This run uses the ASAP7 PDK with modified .lib files. The gates' delay, capacitance and power values were changed, so the results differ from those of the original ASAP7. The other PDK files (.lef, .gds, wire RC) are unchanged.

### src/rtl/instruction_encoder.sv
// instruction_encoder: packs decoded RV32I fields into instruction words streamed to imem (optional ENCODER_RANGE_CHECK_EN)
module instruction_encoder #(
  parameter int ADDR_W = 8
) (
  input  logic              clk_in,
  input  logic              rst_n_in,
  input  logic              clear_in,
  input  logic              valid_in,
  output logic              ready_out,
  input  logic [2:0]        format_in,
  input  logic [6:0]        opcode_in,
  input  logic [4:0]        rd_in,
  input  logic [4:0]        rs1_in,
  input  logic [4:0]        rs2_in,
  input  logic [2:0]        funct3_in,
  input  logic [6:0]        funct7_in,
  input  logic [31:0]       immediate_in,
  output logic              valid_out,
  input  logic              ready_in,
  output logic [31:0]       instruction_out,
  output logic [ADDR_W-1:0] address_out,
  output logic              error_out,
  output logic              full_out
);
  logic              valid_q, valid_d;
  logic [31:0]       instr_q, instr_d;
  logic [ADDR_W-1:0] addr_q, addr_d;
  logic [ADDR_W:0]   cnt_q, cnt_d;
  logic              error_q, error_d;
  logic              full_q, full_d;
  logic [31:0]       word;
  logic [31:0]       imm;
  logic              legal;
  logic              accept;
  assign imm = immediate_in;
  // cnt_q[ADDR_W] marks that the last address has been issued, so nothing can wrap to 0 before full_out rises
  assign ready_out = !full_q && !cnt_q[ADDR_W] && !clear_in && (!valid_q || ready_in);
  assign accept = valid_in && ready_out;
  // scatter fields into the format layout; illegal formats fall back to R
  always_comb begin
    word = {funct7_in, rs2_in, rs1_in, funct3_in, rd_in, opcode_in};
    case (format_in)
      3'd1:    word = {imm[11:0], rs1_in, funct3_in, rd_in, opcode_in};
      3'd2:    word = {imm[11:5], rs2_in, rs1_in, funct3_in, imm[4:0], opcode_in};
      3'd3:    word = {imm[12], imm[10:5], rs2_in, rs1_in, funct3_in, imm[4:1], imm[11], opcode_in};
      3'd4:    word = {imm[31:12], rd_in, opcode_in};
      3'd5:    word = {imm[20], imm[10:1], imm[11], imm[19:12], rd_in, opcode_in};
      default: word = {funct7_in, rs2_in, rs1_in, funct3_in, rd_in, opcode_in};
    endcase
  end
`ifdef ENCODER_RANGE_CHECK_EN
  logic s11, s12, s20;
  assign s11 = &imm[31:11] || ~|imm[31:11];
  assign s12 = &imm[31:12] || ~|imm[31:12];
  assign s20 = &imm[31:20] || ~|imm[31:20];
  // immediate must fit its field exactly; formats 6/7 never legal
  assign legal = (format_in == 3'd1 || format_in == 3'd2) ? s11 :
                 (format_in == 3'd3) ? (s12 && !imm[0]) :
                 (format_in == 3'd4) ? (imm[11:0] == 12'd0) :
                 (format_in == 3'd5) ? (s20 && !imm[0]) :
                 (format_in == 3'd0);
`else
  assign legal = 1'b1;
`endif
  // next state: clear wins, otherwise drain on output handshake and reload on legal accept
  always_comb begin
    valid_d = valid_q;
    instr_d = instr_q;
    addr_d  = addr_q;
    cnt_d   = cnt_q;
    error_d = error_q;
    full_d  = full_q;
    if (clear_in) begin
      valid_d = 1'b0;
      addr_d  = '0;
      cnt_d   = '0;
      error_d = 1'b0;
      full_d  = 1'b0;
    end else begin
      if (valid_q && ready_in) begin
        valid_d = 1'b0;
        full_d  = full_q || (&addr_q);
      end
      if (accept && legal) begin
        valid_d = 1'b1;
        instr_d = word;
        addr_d  = cnt_q[ADDR_W-1:0];
        cnt_d   = cnt_q + 1'b1;
      end
      error_d = error_q || (accept && !legal);
    end
  end
  // output register and address counter, discarded immediately on reset
  always_ff @(posedge clk_in or negedge rst_n_in) begin
    if (!rst_n_in) begin
      valid_q <= 1'b0;
      instr_q <= '0;
      addr_q  <= '0;
      cnt_q   <= '0;
      error_q <= 1'b0;
      full_q  <= 1'b0;
    end else begin
      valid_q <= valid_d;
      instr_q <= instr_d;
      addr_q  <= addr_d;
      cnt_q   <= cnt_d;
      error_q <= error_d;
      full_q  <= full_d;
    end
  end
  assign valid_out       = valid_q;
  assign instruction_out = instr_q;
  assign address_out     = addr_q;
  assign error_out       = error_q;
  assign full_out        = full_q;
endmodule

### config.mk
export PLATFORM = asap7
export DESIGN_NAME = instruction_encoder
export DESIGN_NICKNAME = d
export VERILOG_FILES = /design/src/rtl/instruction_encoder.sv
export SDC_FILE = /design/constraint.sdc
export NUM_CORES = 1
export LEC_CHECK = 0
export BUFFER_PORTS_ARGS = -buffer_cell BUFx4_ASAP7_75t_R
export CORE_MARGIN = 1.2
export CORE_UTILIZATION = 57
export CORNER = TC
export DETAILED_ROUTE_END_ITERATION = 7
export GPL_TIMING_DRIVEN = 0
export PLACE_DENSITY = 0.88
export SYNTH_ARGS = -nofsm -noshare
export SYNTH_HDL_FRONTEND = slang
export SYNTH_SLANG_ARGS = --single-unit
export TC_NLDM_LIB_FILES = /design/modified/asap7sc7p5t_AO_RVT_TT_nldm_211120.lib /design/modified/asap7sc7p5t_INVBUF_RVT_TT_nldm_220122.lib /design/modified/asap7sc7p5t_OA_RVT_TT_nldm_211120.lib /design/modified/asap7sc7p5t_SIMPLE_RVT_TT_nldm_211120.lib /design/modified/asap7sc7p5t_SEQ_RVT_TT_nldm_220123.lib
### constraint.sdc
# times in ps, capacitances in fF
create_clock -name clk_in -period 790 [get_ports clk_in]
set_clock_uncertainty 20 [all_clocks]
set_input_delay 79 -clock clk_in [delete_from_list [all_inputs] [get_ports clk_in]]
set_output_delay 79 -clock clk_in [all_outputs]
set_load 5 [all_outputs]
### asap7_excerpts/config.mk
# From asap7/config.mk (excerpt)
# The design's config.mk overrides what is set with ?=.
export DONT_USE_CELLS          = *x1p*_ASAP7* *xp*_ASAP7*
export DONT_USE_CELLS          += SDF* ICG*
export PLACE_DENSITY ?= 0.60
export MIN_ROUTING_LAYER       ?= M2
export MIN_CLK_ROUTING_LAYER   ?= M4
export MAX_ROUTING_LAYER       ?= M7
### asap7_excerpts/tech.lef
# From asap7/lef/asap7_tech_1x_201209.lef (excerpt)
LAYER M1
  TYPE ROUTING ;
  DIRECTION VERTICAL ;
  PITCH 0.036 ;
  WIDTH 0.018 ;
END M1
LAYER M2
  TYPE ROUTING ;
  DIRECTION HORIZONTAL ;
  WIDTH 0.018 ;
  PITCH 0.045 0.036 ;
END M2
LAYER M3
  TYPE ROUTING ;
  DIRECTION VERTICAL ;
  PITCH 0.036 ;
  WIDTH 0.018 ;
END M3
LAYER M4
  TYPE ROUTING ;
  DIRECTION HORIZONTAL ;
  PITCH 0.048 ;
  WIDTH 0.024 ;
END M4
LAYER M5
  TYPE ROUTING ;
  DIRECTION VERTICAL ;
  PITCH 0.048 ;
  WIDTH 0.024 ;
END M5
LAYER M6
  TYPE ROUTING ;
  DIRECTION HORIZONTAL ;
  PITCH 0.064 ;
  WIDTH 0.032 ;
END M6
LAYER M7
  TYPE ROUTING ;
  DIRECTION VERTICAL ;
  PITCH 0.064 ;
  WIDTH 0.032 ;
  TYPE ROUTING ;
  DIRECTION VERTICAL ;
END M7
# From asap7/lef/asap7sc7p5t_28_R_1x_220121a.lef (excerpt)
SITE asap7sc7p5t
  CLASS CORE ;
  SIZE 0.054 BY 0.270 ;
END asap7sc7p5t
### asap7_excerpts/setRC.tcl
# From asap7/setRC.tcl (excerpt)
# Resistance in kohm and capacitance in fF, per um of wire. Final timing uses extracted values instead.
set_layer_rc -layer M2 -resistance 4.62311E-02 -capacitance 1.84542E-01
set_layer_rc -layer M3 -resistance 3.63251E-02 -capacitance 1.53955E-01
set_layer_rc -layer M4 -resistance 2.03083E-02 -capacitance 1.89434E-01
set_layer_rc -layer M5 -resistance 1.93005E-02 -capacitance 1.71593E-01
set_layer_rc -layer M6 -resistance 1.18619E-02 -capacitance 1.76146E-01
set_layer_rc -layer M7 -resistance 1.25311E-02 -capacitance 1.47030E-01
set_wire_rc -signal -resistance 3.23151E-02 -capacitance 1.73323E-01
set_wire_rc -clock -resistance 5.13971E-02 -capacitance 1.44549E-01
### asap7_excerpts/modified/cells.lib
/* modified .lib (not the original values) */
/* Excerpt of the modified library that the flow read. It holds, for a selection of cell families,
   the type with the most total area after synthesis of the first run. It also covers part of the
   worst setup path after layout of the first run. Some of that path's arcs have their delay table,
   with only the index points near the path's slews and loads. Where several tables fit an arc's
   edges, the slowest sets its delay; tables that set no delay on this path are left out. Further
   tables are examples, with their first few index points only. All files have the units and
   conditions of the first. Other cells, attributes and tables are omitted. */
/* /design/modified/asap7sc7p5t_AO_RVT_TT_nldm_211120.lib (modified) */
library (asap7sc7p5t_AO_RVT_TT_nldm_211120) {
  delay_model : table_lookup;
  capacitive_load_unit (1,ff);
  leakage_power_unit : "1pW";
  time_unit : "1ps";
  voltage_unit : "1V";
  nom_voltage : 0.7;
  lu_table_template (delay_template_7x7_x1) {
    variable_1 : input_net_transition;
    variable_2 : total_output_net_capacitance;
  }
  power_lut_template (power_template_7x7_x1) {
    variable_1 : input_transition_time;
    variable_2 : total_output_net_capacitance;
  }
  cell (AO21x1_ASAP7_75t_R) {
    area : 0.08748;
    leakage_power () {
      value : 137.106;
    }
    pin (Y) {
      direction : output;
      function : "(A1 * A2) + (B)";
      max_capacitance : 46.08;
      timing () {
        related_pin : "A1";
        timing_sense : positive_unate;
        timing_type : combinational;
        cell_rise (delay_template_7x7_x1) {
          index_1 ("5, 10");
          index_2 ("0.72, 1.44, 2.88");
          values ( \
            "17.5016, 20.9368, 27.1787", \
            "18.6646, 22.098, 28.3343" \
          );
        }
      }
      internal_power () {
        related_pin : "B";
        when : "(!A1 * !A2)";
        rise_power (power_template_7x7_x1) {
          index_1 ("5, 10, 20");
          index_2 ("0.72, 1.44, 2.88");
          values ( \
            "0.0768147, 0.0798958, 0.0824182", \
            "0.0736531, 0.0765601, 0.0791753", \
            "0.0705554, 0.0730054, 0.0763055" \
          );
        }
      }
    }
    pin (A1) {
      direction : input;
      capacitance : 0.550465;
    }
    pin (A2) {
      direction : input;
      capacitance : 0.56432;
    }
    pin (B) {
      direction : input;
      capacitance : 0.56503;
    }
  }
}
/* /design/modified/asap7sc7p5t_INVBUF_RVT_TT_nldm_220122.lib (modified) */
library (asap7sc7p5t_INVBUF_RVT_TT_nldm_211120) {
  lu_table_template (delay_template_7x7_x1) {
    variable_1 : input_net_transition;
    variable_2 : total_output_net_capacitance;
  }
  cell (BUFx2_ASAP7_75t_R) {
    area : 0.0729;
    leakage_power () {
      value : 158.254;
    }
    pin (Y) {
      direction : output;
      function : "A";
      max_capacitance : 92.16;
      timing () {
        related_pin : "A";
        timing_sense : positive_unate;
        timing_type : combinational;
        cell_rise (delay_template_7x7_x1) {
          index_1 ("5, 10");
          index_2 ("1.44, 2.88, 5.76");
          values ( \
            "14.911, 17.8304, 23.0911", \
            "16.4762, 19.3343, 24.6914" \
          );
        }
      }
    }
    pin (A) {
      direction : input;
      capacitance : 0.662506;
    }
  }
  cell (INVx1_ASAP7_75t_R) {
    area : 0.04374;
    leakage_power () {
      value : 112.549;
    }
    pin (Y) {
      direction : output;
      function : "!A";
      max_capacitance : 46.08;
      timing () {
        related_pin : "A";
        timing_sense : negative_unate;
        timing_type : combinational;
        cell_rise (delay_template_7x7_x1) {
          index_1 ("5, 10");
          index_2 ("0.72, 1.44, 2.88");
          values ( \
            "6.00922, 8.56189, 13.5507", \
            "7.56844, 10.1058, 15.0622" \
          );
        }
      }
    }
    pin (A) {
      direction : input;
      capacitance : 0.657124;
    }
  }
}
/* /design/modified/asap7sc7p5t_OA_RVT_TT_nldm_211120.lib (modified) */
library (asap7sc7p5t_OA_RVT_TT_nldm_211120) {
  lu_table_template (delay_template_7x7_x1) {
    variable_1 : input_net_transition;
    variable_2 : total_output_net_capacitance;
  }
  power_lut_template (power_template_7x7_x1) {
    variable_1 : input_transition_time;
    variable_2 : total_output_net_capacitance;
  }
  cell (OA21x2_ASAP7_75t_R) {
    area : 0.10206;
    leakage_power () {
      value : 364.535;
    }
    pin (Y) {
      direction : output;
      function : "(A1 * B) + (A2 * B)";
      max_capacitance : 92.16;
      internal_power () {
        related_pin : "B";
        when : "(!A1 * A2)";
        rise_power (power_template_7x7_x1) {
          index_1 ("5, 10");
          index_2 ("1.44, 2.88");
          values ( \
            "0.18193, 0.190722", \
            "0.178051, 0.186578" \
          );
        }
      }
    }
    pin (A1) {
      direction : input;
      capacitance : 0.759917;
    }
    pin (A2) {
      direction : input;
      capacitance : 0.801301;
    }
    pin (B) {
      direction : input;
      capacitance : 0.784536;
    }
  }
  cell (OAI21x1_ASAP7_75t_R) {
    area : 0.11664;
    pin (Y) {
      direction : output;
      function : "(!A1 * !A2) + (!B)";
      max_capacitance : 46.08;
      timing () {
        related_pin : "B";
        timing_sense : negative_unate;
        timing_type : combinational;
        when : "(!A1 * A2)";
        cell_rise (delay_template_7x7_x1) {
          index_1 ("20, 40");
          index_2 ("0.72, 1.44");
          values ( \
            "15.5936, 19.0286", \
            "20.7432, 25.6368" \
          );
        }
      }
    }
    pin (A1) {
      direction : input;
      capacitance : 1.52399;
    }
    pin (A2) {
      direction : input;
      capacitance : 1.30492;
    }
    pin (B) {
      direction : input;
      capacitance : 1.71345;
    }
  }
}
/* /design/modified/asap7sc7p5t_SIMPLE_RVT_TT_nldm_211120.lib (modified) */
library (asap7sc7p5t_SIMPLE_RVT_TT_nldm_211120) {
  lu_table_template (delay_template_7x7_x1) {
    variable_1 : input_net_transition;
    variable_2 : total_output_net_capacitance;
  }
  cell (AND2x2_ASAP7_75t_R) {
    area : 0.08748;
    leakage_power () {
      value : 250.143;
    }
    pin (Y) {
      direction : output;
      function : "(A * B)";
      max_capacitance : 92.16;
      timing () {
        related_pin : "A";
        timing_sense : positive_unate;
        timing_type : combinational;
        cell_rise (delay_template_7x7_x1) {
          index_1 ("5, 10");
          index_2 ("1.44, 2.88, 5.76");
          values ( \
            "19.033, 22.5426, 28.6403", \
            "20.2194, 23.7184, 29.8396" \
          );
        }
      }
    }
    pin (A) {
      direction : input;
      capacitance : 0.526825;
    }
    pin (B) {
      direction : input;
      capacitance : 0.573691;
    }
  }
  cell (NAND2x1_ASAP7_75t_R) {
    area : 0.08748;
    leakage_power () {
      value : 113.132;
    }
    pin (Y) {
      direction : output;
      function : "(!A) + (!B)";
      max_capacitance : 46.08;
      timing () {
        related_pin : "A";
        timing_sense : negative_unate;
        timing_type : combinational;
        cell_rise (delay_template_7x7_x1) {
          index_1 ("5, 10, 20");
          index_2 ("0.72, 1.44");
          values ( \
            "15.9807, 20.5456", \
            "18.6225, 23.3372", \
            "24.2561, 28.8819" \
          );
        }
      }
    }
    pin (A) {
      direction : input;
      capacitance : 0.990183;
    }
    pin (B) {
      direction : input;
      capacitance : 0.990331;
    }
  }
  cell (NOR2x1_ASAP7_75t_R) {
    area : 0.08748;
    leakage_power () {
      value : 117.35;
    }
    pin (Y) {
      direction : output;
      function : "(!A * !B)";
      max_capacitance : 46.08;
      timing () {
        related_pin : "A";
        timing_sense : negative_unate;
        timing_type : combinational;
        cell_rise (delay_template_7x7_x1) {
          index_1 ("5, 10, 20");
          index_2 ("0.72, 1.44");
          values ( \
            "13.1995, 17.1897", \
            "15.338, 19.3596", \
            "18.7332, 23.2083" \
          );
        }
      }
    }
    pin (A) {
      direction : input;
      capacitance : 1.36185;
    }
    pin (B) {
      direction : input;
      capacitance : 1.38336;
    }
  }
  cell (OR3x1_ASAP7_75t_R) {
    area : 0.08748;
    leakage_power () {
      value : 125.459;
    }
    pin (Y) {
      direction : output;
      function : "(A) + (B) + (C)";
      max_capacitance : 46.08;
      timing () {
        related_pin : "C";
        timing_sense : positive_unate;
        timing_type : combinational;
        cell_fall (delay_template_7x7_x1) {
          index_1 ("40, 80");
          index_2 ("1.44, 2.88");
          values ( \
            "60.7946, 70.2218", \
            "69.3814, 79.136" \
          );
        }
      }
    }
    pin (A) {
      direction : input;
      capacitance : 0.828113;
    }
    pin (B) {
      direction : input;
      capacitance : 0.774287;
    }
    pin (C) {
      direction : input;
      capacitance : 0.774687;
    }
  }
  cell (OR4x1_ASAP7_75t_R) {
    area : 0.10206;
    pin (Y) {
      direction : output;
      function : "(A) + (B) + (C) + (D)";
      max_capacitance : 46.08;
      timing () {
        related_pin : "D";
        timing_sense : positive_unate;
        timing_type : combinational;
        cell_fall (delay_template_7x7_x1) {
          index_1 ("40, 80");
          index_2 ("1.44, 2.88");
          values ( \
            "74.3049, 84.6757", \
            "82.243, 93.025" \
          );
        }
      }
    }
    pin (A) {
      direction : input;
      capacitance : 0.834645;
    }
    pin (B) {
      direction : input;
      capacitance : 0.772597;
    }
    pin (C) {
      direction : input;
      capacitance : 0.766888;
    }
    pin (D) {
      direction : input;
      capacitance : 0.794125;
    }
  }
  cell (OR5x1_ASAP7_75t_R) {
    area : 0.11664;
    pin (Y) {
      direction : output;
      function : "(A) + (B) + (C) + (D) + (E)";
      max_capacitance : 46.08;
      timing () {
        related_pin : "E";
        timing_sense : positive_unate;
        timing_type : combinational;
        cell_fall (delay_template_7x7_x1) {
          index_1 ("20, 40");
          index_2 ("2.88, 5.76");
          values ( \
            "95.1489, 113.887", \
            "100.259, 118.994" \
          );
        }
      }
    }
    pin (A) {
      direction : input;
      capacitance : 0.723325;
    }
    pin (B) {
      direction : input;
      capacitance : 0.657534;
    }
    pin (C) {
      direction : input;
      capacitance : 0.655208;
    }
    pin (D) {
      direction : input;
      capacitance : 0.65609;
    }
    pin (E) {
      direction : input;
      capacitance : 0.708322;
    }
  }
  cell (TIEHIx1_ASAP7_75t_R) {
    area : 0.04374;
    leakage_power () {
      value : 1.9115;
    }
    pin (H) {
      direction : output;
      function : "1";
    }
  }
}
/* /design/modified/asap7sc7p5t_SEQ_RVT_TT_nldm_220123.lib (modified) */
library (asap7sc7p5t_SEQ_RVT_TT_nldm_220123) {
  lu_table_template (delay_template_7x7) {
    variable_1 : input_net_transition;
    variable_2 : total_output_net_capacitance;
  }
  power_lut_template (passive_power_template_7x1) {
    variable_1 : input_transition_time;
  }
  cell (DFFASRHQNx1_ASAP7_75t_R) {
    area : 0.37908;
    leakage_power () {
      value : 432.832;
    }
    pin (QN) {
      direction : output;
      function : "IQN";
      max_capacitance : 46.08;
      timing () {
        related_pin : "CLK";
        timing_sense : non_unate;
        timing_type : rising_edge;
        cell_fall (delay_template_7x7) {
          index_1 ("20, 40, 80, 160");
          index_2 ("2.88, 5.76");
          values ( \
            "79.5368, 94.3115", \
            "85.7713, 100.55", \
            "94.8142, 109.597", \
            "107.145, 121.928" \
          );
        }
      }
    }
    pin (CLK) {
      direction : input;
      capacitance : 0.564737;
      internal_power () {
        when : "(!D * !RESETN * !SETN * !QN)";
        rise_power (passive_power_template_7x1) {
          index_1 ("5, 10");
          values ( \
            "0.232302, 0.229774" \
          );
        }
      }
    }
    pin (D) {
      direction : input;
      capacitance : 0.685248;
    }
    pin (RESETN) {
      direction : input;
      capacitance : 0.902544;
    }
    pin (SETN) {
      direction : input;
      capacitance : 1.31693;
    }
    ff (IQN,IQNN) {
      clear : "!SETN";
      clocked_on : "CLK";
      next_state : "!D";
      preset : "!RESETN";
    }
  }
}
(results with the modified .lib)
## After elaboration in Yosys (flattened, before gate mapping)

Cells that the tools add are included.

| word-level totals | value |
|---|---|
| bits of input ports | 72 |
| register bits | 52 |

| cells by class | value |
|---|---|
| add/sub/neg operators | 1 |
| reductions and logical operators | 16 |
| mux-type cells | 11 |
| equal/unequal tests | 5 |
| bitwise logic cells | 1 |

Operator list:

| operator | number |
|---|---|
| one-hot mux 32 bit (5 select lines) | 1 |
| two-way mux 9 bit | 2 |
| two-way mux 8 bit | 2 |
| adder 9 x 1 -> 9 bit (second input constant) | 1 |
| AND reduction 8 bit | 1 |
| equality test 3 x 2 -> 1 bit (second input constant) | 2 |
| equality test 3 bit (second input constant) | 2 |
| two-way mux 1 bit | 6 |
| logical AND 1 bit | 5 |
| logical NOT 1 bit | 4 |
| nonzero test 2 bit | 2 |
| equality test 3 x 1 -> 1 bit (second input constant) | 1 |
| nonzero test 3 bit | 1 |
| logical OR 1 bit | 2 |
| AND reduction 2 bit | 1 |
| NOT 1 bit | 1 |

## Depth between registers and ports, before layout

Gate-level depths: netlist of the first run.

| logic depth | value |
|---|---|
| depth after elaboration | 7 |
| depth in mapped cells | 6 |

## Worst setup path before layout of the first run

OpenSTA, ideal clock, no wires.

| timing | value |
|---|---|
| path type | register -> register |
| start | register cnt_q[2] |
| end | register cnt_q[8] |
| path buffers | 0 |
| library setup time | 27.2 ps |
| path slack | 393.8 ps |
| period minus slack after synthesis | 396.2 ps |
| stages on the path, launching flop included | 5 |
| arrival time | 349.1 ps |
| data required time | 742.8 ps |
| cell sequence | DFFASRHQNx1 OR3x1 OR5x1 OR4x1 OAI21x1 |

| between the ends | value |
|---|---|
| cells in the longest elaborated chain, start to end | 3 |

RTL lines:

| what | RTL line | RTL |
|---|---|---|
| from (decl) | 28 | `logic [ADDR_W:0] cnt_q, cnt_d;` |
| from (signal assigned) | 106 | `cnt_q <= cnt_d;` |
| adder 9 x 1 -> 9 bit | 88 | `cnt_d = cnt_q + 1'b1;` |
| two-way mux 9 bit | 84 | `if (accept && legal) begin` |
| two-way mux 9 bit | 73 | `if (clear_in) begin` |

Every way passes these cells. The select of a mux whose other input is x is not followed.
A chain may end at the register's enable or synchronous reset.

## Worst setup path in the final report of the first run

Same ends and word-level chain as after synthesis.

## The excerpt's cells in the synthesized netlist of the first run

Instances and area:

| cell | number | area (um2) |
|---|---|---|
| DFFASRHQNx1 | 51 | 19.333 |
| AO21x1 | 50 | 4.374 |
| OA21x2 | 25 | 2.552 |
| AND2x2 | 29 | 2.537 |
| INVx1 | 50 | 2.187 |
| OR3x1 | 25 | 2.187 |
| OAI21x1 | 16 | 1.866 |
| BUFx2 | 24 | 1.750 |
| NAND2x1 | 12 | 1.050 |
| OR4x1 | 7 | 0.714 |
| NOR2x1 | 4 | 0.350 |
| OR5x1 | 1 | 0.117 |
| TIEHIx1 | 1 | 0.044 |
| types not in the excerpt (14) | 54 | 7.261 |
| all cells | 349 | 46.321 |

## Cell delays on the worst setup path of the routed design of the first run

With extracted wires. A load is pins plus wire; the timer also models wire resistance, so a delay can differ from the table's value at that load.

| start of the path | value |
|---|---|
| path type | register -> register |
| clock arrival at the launching flip-flop | 55.9 ps |

Arc by arc:

| cell | timing arc | edge in and out | input wire delay (ps) | input transition (ps) | fanout | output load (fF) | arc delay (ps) |
|---|---|---|---|---|---|---|---|
| DFFASRHQNx1 | CLK to QN | rise to fall | 0.0 | 53.9 | 5 | 5.42 | 101.7 |
| OR3x1 | C to Y | fall to fall | 0.4 | 61.8 | 2 | 2.02 | 69.3 |
| OR5x1 | E to Y | fall to fall | 0.2 | 34.7 | 4 | 4.53 | 109.2 |
| OR4x1 | D to Y | fall to fall | 0.9 | 71.7 | 1 | 1.97 | 84.4 |
| OAI21x1 | B to Y | fall to rise | 0.3 | 38.1 | 1 | 0.74 | 20.4 |

| end of the path | value |
|---|---|
| arrival time | 442.6 ps |
| data required time | 811.5 ps |
| path slack | 368.9 ps |

(results with the modified .lib)
==> reports/qor.yml, run 1 <==
wl_per_cell_um: 1.92
path_clk_slew_ps: 54
crit_fanout: 5
m3_length_um: 541
finalWirelength_mm: 1.12
m2Wirelength_um: 361
drtIter0Drc: 86
finalSetupViolCount: 0
ys_seq_area_frac: 0.417
synth_adder_area_share: 0
layout-drive-gt1-share: 0.433
hp-class: "primary input to async pin"
worstPathArrival_ps: 443
critPathLaunchType: "flop"
dieArea_sq_um: 130
slew_violations: 0
gr-total-overflow: 0
timing.reg2reg.setup_slack_ps: 369
route.m4.wl_um: 161
relSlewSlack: 0.584
r2r.worst_path.cells: 4
root_buffer: "BUFx2"
maxCapViolCount: 0
place_congestion: 0.568
portBuffers: 113
post-place-ws_ps: 377
vias: 3818
power_uw: 211
fin_nets: 591
core_sq_um: 77.4
synth_seq_cells: 51
track_usage: 0.104
drc: 0
syn_inst: 349
hpwl_um: 904
synthXorXnorAreaFrac: 0
cpPeakStageDelay_ps: 109
htreeDepth: 2
clock_path_buffers: 2
tns_ps: 0
p_leak_nw: 67.6
powerDensity_mw_per_mm2: 3360
die_w_um: 11.4
synth_top_flop_cell: "DFFASRHQNx1"
cts.sinks: 51
cts_tree: "done"
via_per_inst: 6.54
tightestPinTransition_ps: 133
dp.cells: 576
timing.final.crit_period_ps: 421
postCtsHoldBufs: 0
slowest_stage: "OR5x1"
cp-end-kind: "flop"
async_reset_ff_frac: 1.00
synthToLayoutAreaGrowth_pct: 35.6
syn-cell-area_sq_um: 46.3
peakVddDrop_mv: 1.06
outcome: "complete, no violations"
path_class: "flop to flop"
max_freq_ghz: 2.37
regArea_sq_um: 19.3
crit_chain: "OR3x1, OR5x1, OR4x1, OAI21x1"
rsz0062_at_grt: "no"
yosys_warnings: 1
insertion_delay_ps: 58
yosys.cell_types.count: 27
ios: 116
fin_ws_ps: 369
grt_pass1_vias: 3813
initial_core_util: 0.598
required_ps: 812
cts_resized: 0
cts_setup_buffers: 0
die_h_um: 11.4
fill_cells: 394
stdcell_count: 584
final-hold-violation-count: 0
grt_max_degree: 52
diodes: 0
multiInputGateArea_sq_um: 22.5
synth_comb_area_leader: "compound AO/OA/AOI/OAI gates"
timing.final.crit_share: 0.533
dr.pass1.iters: 3
synth-compound-area-share: 0.312
yosys.area_share.simple: 0.173
cts-buffers-inserted: 5
avgSynthCellArea_sq_um: 0.133
ant_nets: 0
grt_pass1_wl_mm: 1.82
rows: 32
state kept, by name, indices dropped and copies added (netlist names):
| name | flops |
|---|---|
| instruction_out | 32 |
| cnt_q | 9 |
| address_out | 8 |
| full_out | 1 |
| valid_out | 1 |
worst max-delay path: cells and delay by family (launching register included):
family / cells / cell delay, ps
DFF: 1 / 102
and+or+nand+nor: 3 / 263
AOI/OAI and AO/OA: 1 / 20
final cells by class:
class | instances | area share
clock inverters | 3 | 0.00882
tie cells | 52 | 0.0362
multi-input cells | 218 | 0.358
plain buffers | 28 | 0.0353
inverters | 50 | 0.0348
flip-flops and latches | 51 | 0.308
clock buffers | 5 | 0.00580
well taps | 64 | 0.0297
repair buffers | 113 | 0.184
per-stage QoR:
| stage | area, sq um | hold slack [ps] | util |
|---|---|---|---|
| after global placement | 61.9 | 49.9 | 0.799 |
| after floorplan | 48.5 | 35.7 | - |
| after global routing | 62.8 | 7.51 | 0.811 |
| final | 62.8 | 7.16 | 0.811 |
| after detailed placement | 61.9 | 51.1 | 0.799 |
| after CTS | 62.8 | 10.3 | 0.811 |
worst paths after layout:
check,from,endpoint
setup / recovery,cnt_q[2]$_DFFE_PN0P_,cnt_q[8]$_DFFE_PN0P_
hold / removal,rst_n_in,address_out[1]$_DFFE_PN0P_
setup reg to reg,cnt_q[2]$_DFFE_PN0P_,cnt_q[8]$_DFFE_PN0P_
hold reg to reg,full_out$_DFFE_PN0P_,full_out$_DFFE_PN0P_
max in group asynchronous,rst_n_in,instruction_out[16]$_DFFE_PN0P_
min in group clk_in,valid_in,valid_out$_DFFE_PN0P_
routing by layer:
metal  track usage  share of wire
M7               0              0
M6               0              0
M5          0.0334          0.050
M4          0.0577           0.14
M3           0.207           0.48
M2           0.211           0.32
cell families after synthesis:
kind of cell | count (synthesis)
other | 2
flip-flops | 51
AND/OR/NAND/NOR | 88
AO/OA/AOI/OAI | 130
buffers and inverters | 78
power by group:
part / internal [mW] / switching, mW / total [mW]
Clock: 0.00921 / 0.0338 / 0.0430
Sequential: 0.0622 / 0.00564 / 0.0679
Combinational: 0.0460 / 0.0541 / 0.100
cell usage in the layout (no fill, tap or decap), types with 16 or more instances in the layout:
cell	count
DFFASRHQNx1	51
OAI21x1	16
BUFx4	113
OR3x1	25
AO21x1	50
INVx1	50
BUFx2	29
AND2x2	29
TIEHIx1	51
OA21x2	25
Yosys cell counts, drive strengths merged (9+ instances only):
master     instances  area [sq um]
AO21              50          4.37
OA211              9          1.05
AOI21             10          1.17
INV               50          2.19
NAND2             12          1.05
OA21              25          2.55
OR3               25          2.19
DFFASRHQN         51          19.3
AND2              29          2.54
OAI21             16          1.87
BUF               28          2.22
Note: power is estimated with default switching activity, not from simulation.
==> inputs of run 2 (changes only) <==
--- a/config.mk
+++ b/config.mk
@@ -7,11 +7,11 @@
 export LEC_CHECK = 0
 export BUFFER_PORTS_ARGS = -buffer_cell BUFx4_ASAP7_75t_R
 export CORE_MARGIN = 1.2
-export CORE_UTILIZATION = 57
+export CORE_UTILIZATION = 47
 export CORNER = TC
 export DETAILED_ROUTE_END_ITERATION = 7
 export GPL_TIMING_DRIVEN = 0
-export PLACE_DENSITY = 0.88
+export PLACE_DENSITY = 0.78
 export SYNTH_ARGS = -nofsm -noshare
 export SYNTH_HDL_FRONTEND = slang
 export SYNTH_SLANG_ARGS = --single-unit
==> constraint.sdc (replaced) <==
# times in ps, capacitances in fF
create_clock -name clk_in -period 360 [get_ports clk_in]
set_clock_uncertainty 20 [all_clocks]
set_input_delay 36 -clock clk_in [delete_from_list [all_inputs] [get_ports clk_in]]
set_output_delay 36 -clock clk_in [all_outputs]
set_load 5 [all_outputs]
(results with the modified .lib)
==> run 2 against run 1 <==
Design area grew 5.0%. Largest power group unchanged. Highest routed layer unchanged. Combinational power is 130% higher. Worst hold slack got worse by 3.1 ps. First-iteration DRC count shrank 45%. Routed wire length rose by 4.3%. The run now ends with setup timing unresolved. Critical path depth increased by 1. Critical endpoint unchanged. Non-clock buffer count is 30 higher. Global-route usage is 1.1 points lower. Sequential power rose by 120%.
==> reports/qor.yml, run 2 (synthesis results as in run 1) <==
worstPathArrival_ps: 395
die_w_um: 12.3
via_per_inst: 6.32
path_class: "flop to flop"
grt_max_degree: 52
max_freq_ghz: 2.63
vias: 3933
insertion_delay_ps: 56
layout-drive-gt1-share: 0.467
track_usage: 0.0931
synthToLayoutAreaGrowth_pct: 42.4
fin_nets: 621
relSlewSlack: 0.201
required_ps: 375
maxCapViolCount: 0
peakVddDrop_mv: 2.19
regArea_sq_um: 19.3
finalSetupViolCount: 3
path_clk_slew_ps: 50
final_cell_mix: "113 x BUFx4, 51 x DFFASRHQNx1, 51 x TIEHIx1"
drtIter0Drc: 47
initial_core_util: 0.482
die_h_um: 12.3
final_common_cell: "BUFx4"
ios: 116
cp-end-kind: "flop"
dp.cells: 584
multiInputGateArea_sq_um: 22.6
htreeDepth: 2
final-hold-violation-count: 0
tightestPinTransition_ps: 256
rsz0062_at_grt: "yes"
post-place-ws_ps: -46.0
violations: "setup timing"
wl_per_cell_um: 1.88
stdcell_count: 622
timing.final.crit_share: 1.06
root_buffer: "BUFx2"
hpwl_um: 897
place_congestion: 0.533
crit_fanout: 3
hp-class: "primary input to flop"
crit_chain: "BUFx6f, OR3x1, OR5x1, OR4x1, OAI21x1"
dieArea_sq_um: 152
grt_pass1_vias: 3832
ant_nets: 0
core_sq_um: 96.1
timing.final.crit_period_ps: 380
p_leak_nw: 72.8
diodes: 0
slowest_stage: "OR5x1"
cts-buffers-inserted: 5
grt_pass1_wl_mm: 1.84
fin_ws_ps: -20.3
critPathLaunchType: "flop"
portBuffers: 113
dr.pass1.iters: 3
clock_path_buffers: 2
cts_tree: "done"
rows: 36
cpPeakStageDelay_ps: 91
fill_cells: 560
outcome: "finished with violations"
gr-total-overflow: 0
largest_register_ffs: 32
finalWirelength_mm: 1.17
drc: 0
cts.sinks: 51
tns_ps: -49.2
slew_violations: 0
power_uw: 471
powerDensity_mw_per_mm2: 7140
[run 2: changes by cell type in the layout (fill, tap and decap cells not counted), moves of 2 or more]
cell,delta
BUFx2,+7
BUFx6f,+2
INVx6,-2
BUFx3,+20
[run 2: per-layer routing]
layer	track usage	routed length [um]
M2	0.190	397
M6	0	0
M7	0	0
M5	0.0215	46
M4	0.0566	170
M3	0.189	554
[run 2: final timing paths]
check | from | endpoint | slack [ps] | cells past startpoint
max | cnt_q[0]$_DFFE_PN0P_ | cnt_q[8]$_DFFE_PN0P_ | -20 | 5
min | opcode_in[3] | instruction_out[3]$_DFFE_PN0P_ | 4 | 4
max in group asynchronous | rst_n_in | cnt_q[5]$_DFFE_PN0P_ | 241 | 3
min in group asynchronous | rst_n_in | full_out$_DFFE_PN0P_ | 12 | 3
min reg2reg | instruction_out[29]$_DFFE_PN0P_ | instruction_out[29]$_DFFE_PN0P_ | 52 | 1
max reg2reg | cnt_q[0]$_DFFE_PN0P_ | cnt_q[8]$_DFFE_PN0P_ | -20 | 5
[run 2: repair_timing]
action	CTS	global route
setup buffers	11	7
hold buffers	14	0
hold endpoints to repair	62	0
setup endpoints to repair	43	32
gates resized for setup	8	6
pin swaps	9	11
[run 2: where the power goes]
group	switching, mW	internal (mW)	total [mW]
combinational	0.120	0.107	0.227
clock	0.0677	0.0273	0.0950
sequential	0.0123	0.137	0.149
[run 2: area by class of cell]
cell class / instances / share of cell area
multi-input cells: 218 / 0.342
flip-flops and latches: 51 / 0.293
repair buffers: 144 / 0.215
plain buffers: 27 / 0.0365
tie cells: 52 / 0.0345
inverters: 50 / 0.0331
well taps: 72 / 0.0318
clock buffers: 6 / 0.00818
clock inverters: 2 / 0.00619
[run 2: worst max-delay path: cells and delay by family, from the launching register on]
kind	cells	cell delay (ps)
buffers and inverters	1	21
AND/OR/NAND/NOR	3	219
AO/OA/AOI/OAI	1	20
flip-flops	1	79
[run 2: through the flow]
step	area, sq um	utilization	hold WS, ps
after global placement	62.1	0.647	39.2
after floorplan	48.5	-	-7.28
final	66.0	0.687	4.09
after detailed placement	62.1	0.647	39.1
after CTS	65.4	0.681	2.35
after global routing	66.0	0.687	2.06
